===== config.mk =====
export PLATFORM = ihp-sg13g2
export DESIGN_NAME = mc_datapath
export DESIGN_NICKNAME = d
export VERILOG_FILES = /design/src/rtl/dp_pkg.sv /design/src/rtl/dp_regfile.sv /design/src/rtl/mc_datapath.sv
export SDC_FILE = /design/constraint.sdc
export NUM_CORES = 1
export LEC_CHECK = 0
export BUFFER_PORTS_ARGS = -buffer_cell sg13g2_buf_2
export CAP_MARGIN = 20
export CORE_MARGIN = 20
export CORE_UTILIZATION = 60
export DETAILED_ROUTE_END_ITERATION = 10
export MAX_ROUTING_LAYER = Metal4
export PLACE_DENSITY = 0.82
export SYNTH_ARGS = -nofsm -noshare
export SYNTH_HDL_FRONTEND = slang
export SYNTH_SLANG_ARGS = --single-unit

===== constraint.sdc =====
create_clock -name CLK -period 3.9 [get_ports CLK]
set_clock_uncertainty 0.05 [all_clocks]
set_input_delay 0.78 -clock CLK [delete_from_list [all_inputs] [get_ports CLK]]
set_output_delay 0.78 -clock CLK [all_outputs]
set_load 0.1 [all_outputs]

===== src/rtl/dp_pkg.sv =====
// Shared definitions for the multicycle datapath: operand-select and ALU
// encodings, instruction field positions and an instruction field decoder.
package dp_pkg;

   // ALU B operand sources
   typedef enum logic [1:0] {
      SRCB_B    = 2'b00,
      SRCB_ONE  = 2'b01,
      SRCB_IMM  = 2'b10,
      SRCB_ZERO = 2'b11
   } srcb_e;

   // ALU operations
   typedef enum logic {
      ALU_ADD = 1'b0,
      ALU_SUB = 1'b1
   } alu_op_e;

   // Instruction field bit positions (all fields live in the low 16 bits)
   localparam int OP_MSB  = 15;
   localparam int OP_LSB  = 12;
   localparam int RD_MSB  = 11;
   localparam int RD_LSB  = 9;
   localparam int RS1_MSB = 8;
   localparam int RS1_LSB = 6;
   localparam int RS2_MSB = 5;
   localparam int RS2_LSB = 3;
   localparam int IMM_MSB = 5;
   localparam int IMM_LSB = 0;

   localparam int IMM_W  = IMM_MSB - IMM_LSB + 1;
   localparam int REG_AW = RD_MSB - RD_LSB + 1;

   // Decoded instruction fields
   typedef struct packed {
      logic [3:0]        op;
      logic [REG_AW-1:0] rd;
      logic [REG_AW-1:0] rs1;
      logic [REG_AW-1:0] rs2;
      logic [IMM_W-1:0]  imm;
   } ir_fields_t;

   // Split the instruction word into its fields
   function automatic ir_fields_t decode_ir(input logic [15:0] ir);
      ir_fields_t f;
      f.op  = ir[OP_MSB:OP_LSB];
      f.rd  = ir[RD_MSB:RD_LSB];
      f.rs1 = ir[RS1_MSB:RS1_LSB];
      f.rs2 = ir[RS2_MSB:RS2_LSB];
      f.imm = ir[IMM_MSB:IMM_LSB];
      return f;
   endfunction

endpackage


===== src/rtl/dp_regfile.sv =====
// Register file: two asynchronous read ports, one synchronous write port,
// r0 hard-wired to zero, asynchronous active-low reset of every entry.
// Optional build macro RF_BYPASS_EN forwards same-edge write data onto the
// read ports so A/B capture the value being written.
module dp_regfile
   import dp_pkg::*;
#(
   parameter int WIDTH = 16,
   parameter int NREGS = 8
) (
   input  logic              clk,
   input  logic              rst_n,
   input  logic [REG_AW-1:0] ra1,
   input  logic [REG_AW-1:0] ra2,
   output logic [WIDTH-1:0]  rd1,
   output logic [WIDTH-1:0]  rd2,
   input  logic              we,
   input  logic [REG_AW-1:0] wa,
   input  logic [WIDTH-1:0]  wd
);

   logic [WIDTH-1:0] regs [NREGS];
   logic [WIDTH-1:0] raw1;
   logic [WIDTH-1:0] raw2;
   logic             wr_ok;

   // r0 and addresses beyond the configured depth are never written
   assign wr_ok = we && (wa != '0) && (int'(wa) < NREGS);

   // Register storage with write port
   // NOTE: the array is reset entry by entry because software relies on all
   // registers reading zero after reset; this rules out a RAM macro here.
   always_ff @(posedge clk or negedge rst_n) begin
      if (!rst_n) begin
         for (int i = 0; i < NREGS; i++) begin
            regs[i] <= '0;
         end
      end else if (wr_ok) begin
         // NOTE: state is updated with <= so every reader in this edge sees
         // the pre-edge value, independent of block evaluation order.
         regs[wa] <= wd;
      end
   end

   // Raw reads: r0 and out-of-range addresses return zero
   assign raw1 = (ra1 == '0 || int'(ra1) >= NREGS) ? '0 : regs[ra1];
   assign raw2 = (ra2 == '0 || int'(ra2) >= NREGS) ? '0 : regs[ra2];

`ifdef RF_BYPASS_EN
   // Forward write data to a read port that addresses the register being written
   always_comb begin
      // NOTE: defaults first so every path assigns rd1/rd2 and no latch forms.
      rd1 = raw1;
      rd2 = raw2;
      if (wr_ok) begin
         if (wa == ra1) rd1 = wd;
         if (wa == ra2) rd2 = wd;
      end
   end
`else
   assign rd1 = raw1;
   assign rd2 = raw2;
`endif

endmodule


===== src/rtl/mc_datapath.sv =====
// Multicycle datapath: PC, IR, MDR, A, B, ALUOut and the register file,
// driven by per-state strobes from the control FSM. Owns the unified memory
// port and returns the opcode nibble to the FSM.
// Optional build macro RF_BYPASS_EN (see dp_regfile) lets A/B capture
// write-back data on the same edge.
module mc_datapath
   import dp_pkg::*;
#(
   parameter int               WIDTH    = 16,
   parameter int               NREGS    = 8,
   parameter logic [WIDTH-1:0] RESET_PC = '0
) (
   input  logic             CLK,
   input  logic             reset,
   input  logic             IR_EN,
   input  logic             IorD,
   input  logic             MemWrite,
   input  logic             RegWrite,
   input  logic             RegDataSel,
   input  logic             SRCA,
   input  logic [1:0]       SRCB,
   input  logic             ALUOp,
   input  logic             BranchOut,
   output logic [3:0]       op,
   output logic [WIDTH-1:0] mem_addr,
   output logic [WIDTH-1:0] mem_wdata,
   output logic             mem_we,
   input  logic [WIDTH-1:0] mem_rdata,
   output logic [WIDTH-1:0] pc_out
);

   logic [WIDTH-1:0] pc;
   logic [WIDTH-1:0] ir;
   logic [WIDTH-1:0] mdr;
   logic [WIDTH-1:0] a;
   logic [WIDTH-1:0] b;
   logic [WIDTH-1:0] alu_out;

   ir_fields_t       fields;
   logic [WIDTH-1:0] imm_ext;
   logic [WIDTH-1:0] src_a;
   logic [WIDTH-1:0] src_b;
   logic [WIDTH-1:0] alu;
   logic [WIDTH-1:0] wb_data;
   logic [WIDTH-1:0] rf_rd1;
   logic [WIDTH-1:0] rf_rd2;

   assign fields  = decode_ir(ir[15:0]);
   assign imm_ext = {{(WIDTH - IMM_W){fields.imm[IMM_W-1]}}, fields.imm};

   // ALU operand muxes and adder/subtractor (wraps modulo 2^WIDTH)
   assign src_a = SRCA ? a : pc;

   // B operand select
   always_comb begin
      src_b = b;
      case (srcb_e'(SRCB))
         SRCB_B:    src_b = b;
         SRCB_ONE:  src_b = WIDTH'(1);
         SRCB_IMM:  src_b = imm_ext;
         SRCB_ZERO: src_b = '0;
      endcase
   end

   assign alu = (alu_op_e'(ALUOp) == ALU_SUB) ? (src_a - src_b) : (src_a + src_b);

   // Write-back uses ALUOut/MDR as they stand before the edge
   assign wb_data = RegDataSel ? alu_out : mdr;

   dp_regfile #(
      .WIDTH (WIDTH),
      .NREGS (NREGS)
   ) u_regfile (
      .clk   (CLK),
      .rst_n (reset),
      .ra1   (fields.rs1),
      .ra2   (fields.rs2),
      .rd1   (rf_rd1),
      .rd2   (rf_rd2),
      .we    (RegWrite),
      .wa    (fields.rd),
      .wd    (wb_data)
   );

   // Non-architectural registers refreshed every cycle; IR loads on IR_EN
   always_ff @(posedge CLK or negedge reset) begin
      if (!reset) begin
         ir      <= '0;
         mdr     <= '0;
         a       <= '0;
         b       <= '0;
         alu_out <= '0;
      end else begin
         a       <= rf_rd1;
         b       <= rf_rd2;
         mdr     <= mem_rdata;
         alu_out <= alu;
         if (IR_EN) ir <= mem_rdata;
      end
   end

   // PC: the branch strobe owns PC for its cycle (a failed compare holds even
   // if IR_EN is also set); otherwise a fetch writes the ALU result
   always_ff @(posedge CLK or negedge reset) begin
      if (!reset) begin
         pc <= RESET_PC;
      end else if (BranchOut) begin
         if (a == b) pc <= alu_out;
      end else if (IR_EN) begin
         pc <= alu;
      end
   end

   assign op        = fields.op;
   assign mem_addr  = IorD ? alu_out : pc;
   assign mem_wdata = b;
   assign mem_we    = MemWrite;
   assign pc_out    = pc;

endmodule


==> out/metrics.yaml, run 1 <==
outcome:
  status: "completed"
global_routing:
  grt_max_degree: 9
  overflow: 0
  grt_first_pass_wirelength_mm: 60.6
  antenna_found_initial: 0
  track_usage_pct: 14.0
  grt_pass1_vias: 8784
critical_path:
  reg2reg_setup_slack_ns: 1.14
  r2r_end: "pc_out[15]"
  cpPeakStageDelay_ns: 0.28
  r2r-start: "ir[0]"
  critPathLaunchType: "input port"
  cp_data_required_time_ns: 4.01
  cp_common_cell: "a221oi_1"
  critical_path_class: "input port to flop"
  slowest_stage: "o21ai_1"
  r2r_cells: 14
  path_cells: "buf_2 > buf_1 > buf_1 > and2_1 > o21ai_1 > a221oi_1 > a221oi_1 > or2_1 > a221oi_1 > nor3_2 > o21ai_1 > a21oi_1 > o21ai_1 > a21oi_2 > or4_1 > a221oi_1 > a221oi_1"
  crit_fanout: 8
  arrival_ns: 3.36
  endpoint_kind: "flop"
clock_tree:
  cts_tree: "done"
  htree_levels: 2
  post_cts.repair.setup_buffers: 0
  cts_buffers: 31
  clockRootBuffer: "buf_8"
  max-clock-path-buffers: 3
  cts_hold_buffers: 0
  path_clk_slew_ns: 0.03
  clock-sinks: 208
  cts_resized: 0
  insertion_delay_ns: 0.30
synth:
  synth_top_area_cell: "dfrbpq_1"
  synth_area_mm2: 0.0203
  ys_types: 39
  synth.avg_cell_area_um2: 18.1
  synth_area_leaders: "dfrbpq_1, mux2_1, a21oi_1"
  netlist.area_leader.share_pct: 50.1
  ys_ff_latch: 208
  synth_cells: 1124
  synth_seq_area_share_pct: 50.1
  synth_nets: 1152
  synth-warning-count: 1
power_and_ir_drop:
  power.density_mw_per_mm2: 386
  ir_worst_vdd_mv: 4.31
  leakage_nw: 841
route:
  drt.antenna.violating_nets: 0
  drt_iter0_markers: 562
  via_per_inst: 7.02
  dr.pass1.iters: 4
  vias: 8923
  drc: 0
  routed_wl_mm: 38.7
  wire_per_inst_um: 30.4
sta:
  maxSlewViolCount: 0
  setup_tns_ns: 0
  setup_violations: 0
  worst_pin_slew_ns: 0.457
  hold_viol: 0
  rsz0062_at_grt: "false"
  drv_fanout: 0
  period_share_pct: 83.5
  period_needed_ns: 3.26
  holdWs_ns: 0.247
  worst_slack_ns: 0.644
  slew_headroom_pct: 81.8
  max_freq_ghz: 0.307
floorplanning:
  taps: 0
  pin_count: 81
  die_w_um: 224
  die-area_mm2: 0.0502
  core_area_mm2: 0.0334
  die_y_um: 224
  initial_utilization_pct: 61.0
  placementRows: 48
finish:
  fin_util_pct: 67.6
  antenna_cells: 0
  drive_gt1_share_pct: 9.76
  final_cells: 1271
  nFillCells: 1489
  fin_nets: 1299
  syn2layout_area_growth_pct: 10.9
run:
  drv_cap: 0
hold_path:
  worstHoldStart: "u_regfile.regs[11]"
  hold-path-endpoint: "u_regfile.regs[11]"
  min_path_cells: 2
  min_path_type: "flop to flop"
place:
  dp.cells: 1238
  io_buffers: 78
  hpwl_mm: 30.3
  gp_congestion: 0.645
  place_ws_ns: 0.368
[metrics by stage]
stage	power, W	cell area, µm²
2_1_floorplan	0.00630	20300
3_3_place_gp	0.00688	21200
3_5_place_dp	0.00697	21200
4_1_cts	0.00871	22600
5_1_grt	0.00906	22600
6_report	0.00872	22600
[power breakdown]
part,internal (W),switching (W)
combinational,0.000948,0.00172
sequential,0.00389,0.000438
clock,0.00113,0.000593
total,0.00597,0.00275
[cell families after synthesis]
group | after synthesis | share of synthesized area [%]
AO/OA/AOI/OAI | 299 | 14.4
XOR/XNOR | 49 | 3.50
buffers and inverters | 104 | 4.30
flip-flops | 208 | 50.1
multiplexers | 119 | 13.8
AND/OR/NAND/NOR | 345 | 14.0
[flip-flops by register name, indices dropped and copies added (netlist names)]
signal	count
u_regfile.regs	112
a	16
alu_out	16
ir	16
mdr	16
mem_wdata	16
pc_out	16
[Yosys cell counts]
| library cell | instances |
|---|---|
| nor2b_2 | 1 |
| nor2_2 | 1 |
| or3_2 | 1 |
| a21oi_2 | 2 |
| xor2_1 | 8 |
| nand4_1 | 11 |
| dfrbpq_1 | 208 |
| nor2b_1 | 30 |
| nand2b_1 | 16 |
| buf_1 | 77 |
| mux2_1 | 87 |
| buf_4 | 2 |
| a21oi_1 | 142 |
| mux4_1 | 32 |
| xnor2_1 | 41 |
| or2_1 | 6 |
| nor4_1 | 2 |
| and4_1 | 2 |
| a221oi_1 | 10 |
| nor2_1 | 137 |
| a21o_2 | 1 |
| buf_2 | 5 |
| nor3_1 | 10 |
| nand2_1 | 81 |
| or4_1 | 3 |
| buf_16 | 1 |
| nor3_2 | 2 |
| and3_1 | 3 |
| nand3_1 | 11 |
| o21ai_1 | 83 |
| and2_1 | 19 |
| inv_1 | 13 |
| nand2_2 | 3 |
| or3_1 | 3 |
| a21o_1 | 18 |
| nand3b_1 | 3 |
| buf_8 | 5 |
| a22oi_1 | 43 |
| inv_2 | 1 |
[critical path: cells and delay by family]
| family | cells | cell delay [ns] |
|---|---|---|
| compound gates | 10 | 1.55 |
| buf+inv | 3 | 0.45 |
| simple gates | 4 | 0.59 |
[layout by cell type, fill, tap and decap left out, drive strengths merged]
master | Yosys | layout
nor4 | 2 | 2
a21o | 19 | 19
xor2 | 8 | 8
nand3 | 11 | 11
nand4 | 11 | 11
buf | 90 | 237
or4 | 3 | 3
dfrbpq | 208 | 208
mux4 | 32 | 32
a22oi | 43 | 43
a221oi | 10 | 10
inv | 14 | 14
and2 | 19 | 19
o21ai | 83 | 83
or2 | 6 | 6
nand3b | 3 | 3
mux2 | 87 | 87
and4 | 2 | 2
or3 | 4 | 4
nand2b | 16 | 16
a21oi | 144 | 144
nand2 | 84 | 84
nor2 | 138 | 138
nor3 | 12 | 12
and3 | 3 | 3
nor2b | 31 | 31
xnor2 | 41 | 41
[worst max path at each step]
stage	startpoint	endpoint	slack, ns
final	SRCB[1]	pc_out[15]	0.64
after global routing	SRCB[1]	pc_out[15]	0.45
after CTS	SRCB[1]	pc_out[15]	0.69
after detailed placement	SRCB[1]	pc_out[15]	0.37
after global placement	SRCB[1]	pc_out[15]	0.47
after floorplan	SRCB[1]	pc_out[15]	0.92
[final cells by class]
cell class	instances	area (µm²)	share of cell area, %
clock buffers	33	1390	6.15
repair buffers	204	1620	7.20
flip-flops and latches	208	10200	45.2
multi-input cells	812	9280	41.1
inverters	14	78.0	0.346
[layer usage]
metal | up-vias | GRT usage [%] | wire length [µm]
Metal1 | 4455 | - | -
Metal3 | 310 | 14.8 | 16200
Metal4 | 0 | 0.479 | 1990
Metal2 | 4158 | 26.4 | 20500
Metal5 | - | - | 0
Note: power is estimated with default switching activity, not from simulation.
==> run 2: changes to the inputs <==
Clock period 3.9 ns to 3.1 ns, I/O delays scaled along.
==> run 2 against run 1 <==
  * Hold slack gained 0.00050 ns
  * Sequential share of layout area shrank 0.21 points
  * Global-route usage grew 0.34 points
  * Final cell count grew 0.79%
  * Routed wire length grew 3.5%
  * Flip-flop and latch count is the same
  * Non-clock buffer count grew 10
  * Combinational power grew 27%
  * First-iteration DRC count grew 8.2%
  * Highest routed layer unchanged
==> out/metrics.yaml, run 2 (same netlist as run 1, synthesis figures left out) <==
floorplanning:
  placementRows: 48  # unchanged
  taps: 0  # unchanged
  die_w_um: 224  # unchanged
  pin_count: 81  # unchanged
  initial_utilization_pct: 61.0  # unchanged
  die_y_um: 224  # unchanged
  core_area_mm2: 0.0334  # unchanged
  die-area_mm2: 0.0502  # unchanged
critical_path:
  cp_top_family: "compound AO/OA/AOI/OAI gates"
  crit_fanout: 8  # unchanged
  cp_data_required_time_ns: 3.20  # -0.81 ns
  r2r_cells: 16  # +2
  endpoint_kind: "flop"
  slowest_stage: "a221oi_1"
  critPathLaunchType: "input port"
  path_cells: "buf_2 > buf_8 > nor3_2 > a21oi_1 > buf_2 > o21ai_1 > a221oi_1 > or2_1 > a221oi_1 > nor2_1 > o21ai_1 > nand4_1 > o21ai_1 > buf_1 > o21ai_1 > and3_1 > a221oi_1 > a221oi_1"
  critical_path_class: "input port to flop"
  cp.depth: 18  # +1
  arrival_ns: 3.05  # -0.31 ns
  cpPeakStageDelay_ns: 0.24  # -0.04 ns
  path_buf_inv: 4  # +1
route:
  drc: 0  # unchanged
  wl_metal2_mm: 21.2  # +3.4%
  route.metal3.wl_mm: 16.6  # +2.4%
  drt.antenna.violating_nets: 0  # unchanged
  via_per_inst: 7.01  # -0.18%
  metal4WireLength_mm: 2.25  # +13%
  vias: 8977  # +0.61%
  drt_iter0_markers: 608  # +8.2%
  routed_wl_mm: 40.0  # +3.5%
  dr.pass1.iters: 5  # +1
  wire_per_inst_um: 31.2  # +2.7%
sta:
  setup_tns_ns: 0  # unchanged
  period_share_pct: 95.1
  period_needed_ns: 2.95
  rsz0062_at_grt: "false"
  worst_pin_slew_ns: 0.512  # +0.0551 ns
  hold_viol: 0  # unchanged
  max_freq_ghz: 0.339
  maxSlewViolCount: 0  # unchanged
  setup_violations: 0  # unchanged
  slew_headroom_pct: 79.6  # -2.2 points
  drv_fanout: 0  # unchanged
clock_tree:
  max-clock-path-buffers: 3  # unchanged
  htree_levels: 2  # unchanged
  insertion_delay_ns: 0.30  # about the same
  cts_hold_buffers: 0  # unchanged
  clockRootBuffer: "buf_8"
  post_cts.repair.setup_buffers: 0  # unchanged
  path_clk_slew_ns: 0.03  # about the same
  cts_tree: "done"
  cts_buffers: 31  # unchanged
  cts_resized: 0  # unchanged
  clock-sinks: 208  # unchanged
run:
  drv_cap: 0  # unchanged
finish:
  syn2layout_area_growth_pct: 11.4
  final_cell_mix: "dfrbpq_1, a21oi_1, nor2_1, buf_1, buf_2"
  fin_nets: 1309  # +0.77%
  nFillCells: 1495  # +0.40%
  regMostFlops: "u_regfile.regs"
  finalInstanceArea_mm2: 0.0227  # +0.47%
  largest_register_ffs: 112  # unchanged
  final_common_cell: "dfrbpq_1"
  antenna_cells: 0  # unchanged
  final_cells: 1281  # +0.79%
  drive_gt1_share_pct: 10.5  # +0.78 points
global_routing:
  antenna_found_initial: 0  # unchanged
  track_usage_pct: 14.3  # +0.34 points
  overflow: 0  # unchanged
  grt_first_pass_wirelength_mm: 61.5  # +1.4%
  grt_pass1_vias: 8789  # +0.057%
  grt_max_degree: 9  # unchanged
power_and_ir_drop:
  leakage_nw: 834  # -0.79%
  power.density_mw_per_mm2: 486  # +26%
  ir_worst_vdd_mv: 8.70  # +100%
place:
  io_buffers: 78  # unchanged
  hpwl_mm: 30.7  # +1.2%
  place_area_mm2: 0.0213  # +0.51%
  dp.cells: 1248  # +0.81%
  gp_congestion: 0.653  # +1.1%
hold_path:
  min_path_cells: 2  # unchanged
  min_path_type: "flop to flop"
outcome:
  status: "completed"
run 2: power breakdown:
group,switching [W],total (W),internal [W]
registers,0.000557,0.00545,0.00490
logic,0.00218,0.00339,0.00121
clock network,0.000749,0.00217,0.00142
run 2: worst paths after layout:
| check | endpoint | from | slack (ns) |
|---|---|---|---|
| min in group asynchronous | ir[10] | reset | 0.65 |
| worst min-delay path | u_regfile.regs[6] | u_regfile.regs[6] | 0.25 |
| worst max-delay path | pc_out[15] | SRCB[1] | 0.15 |
| worst max register to register | pc_out[15] | mem_wdata[0] | 0.40 |
| max in group asynchronous | mem_wdata[1] | reset | 1.65 |
| worst min register to register | u_regfile.regs[6] | u_regfile.regs[6] | 0.25 |
run 2: layout make-up:
class	count	area, µm²	share of cell area, %
multi-input combinational	812	9280	41.0
timing repair buffer	214	1730	7.64
clock buffer	33	1390	6.12
sequential	208	10200	44.9
inverter	14	78.0	0.344
run 2: stage by stage:
| step | utilization, % | power, W | setup WS (ns) | hold WS [ns] |
|---|---|---|---|---|
| 2_1_floorplan | - | 0.00793 | 0.278 | 0.222 |
| 3_3_place_gp | 63.8 | 0.00867 | 0.0190 | 0.233 |
| 3_5_place_dp | 63.8 | 0.00880 | -0.0681 | 0.239 |
| 4_1_cts | 68.0 | 0.0110 | 0.237 | 0.246 |
| 5_1_grt | 68.0 | 0.0114 | 0.0379 | 0.264 |
| 6_report | 68.0 | 0.0110 | 0.151 | 0.247 |
run 2: worst reg2reg max path: cells and delay by family, from the launching register on:
kind	cells	stage delay (ns)
flip-flops	1	0.25
AND/OR/NAND/NOR	5	0.63
buffers and inverters	2	0.30
AO/OA/AOI/OAI	9	1.34
run 2: layer usage:
layer	up-vias	GRT usage, %	share of wire, %
Metal1	4484	-	-
Metal2	4161	27.5	53
Metal3	332	14.9	41
Metal4	0	0.279	5.6
Metal5	-	-	0
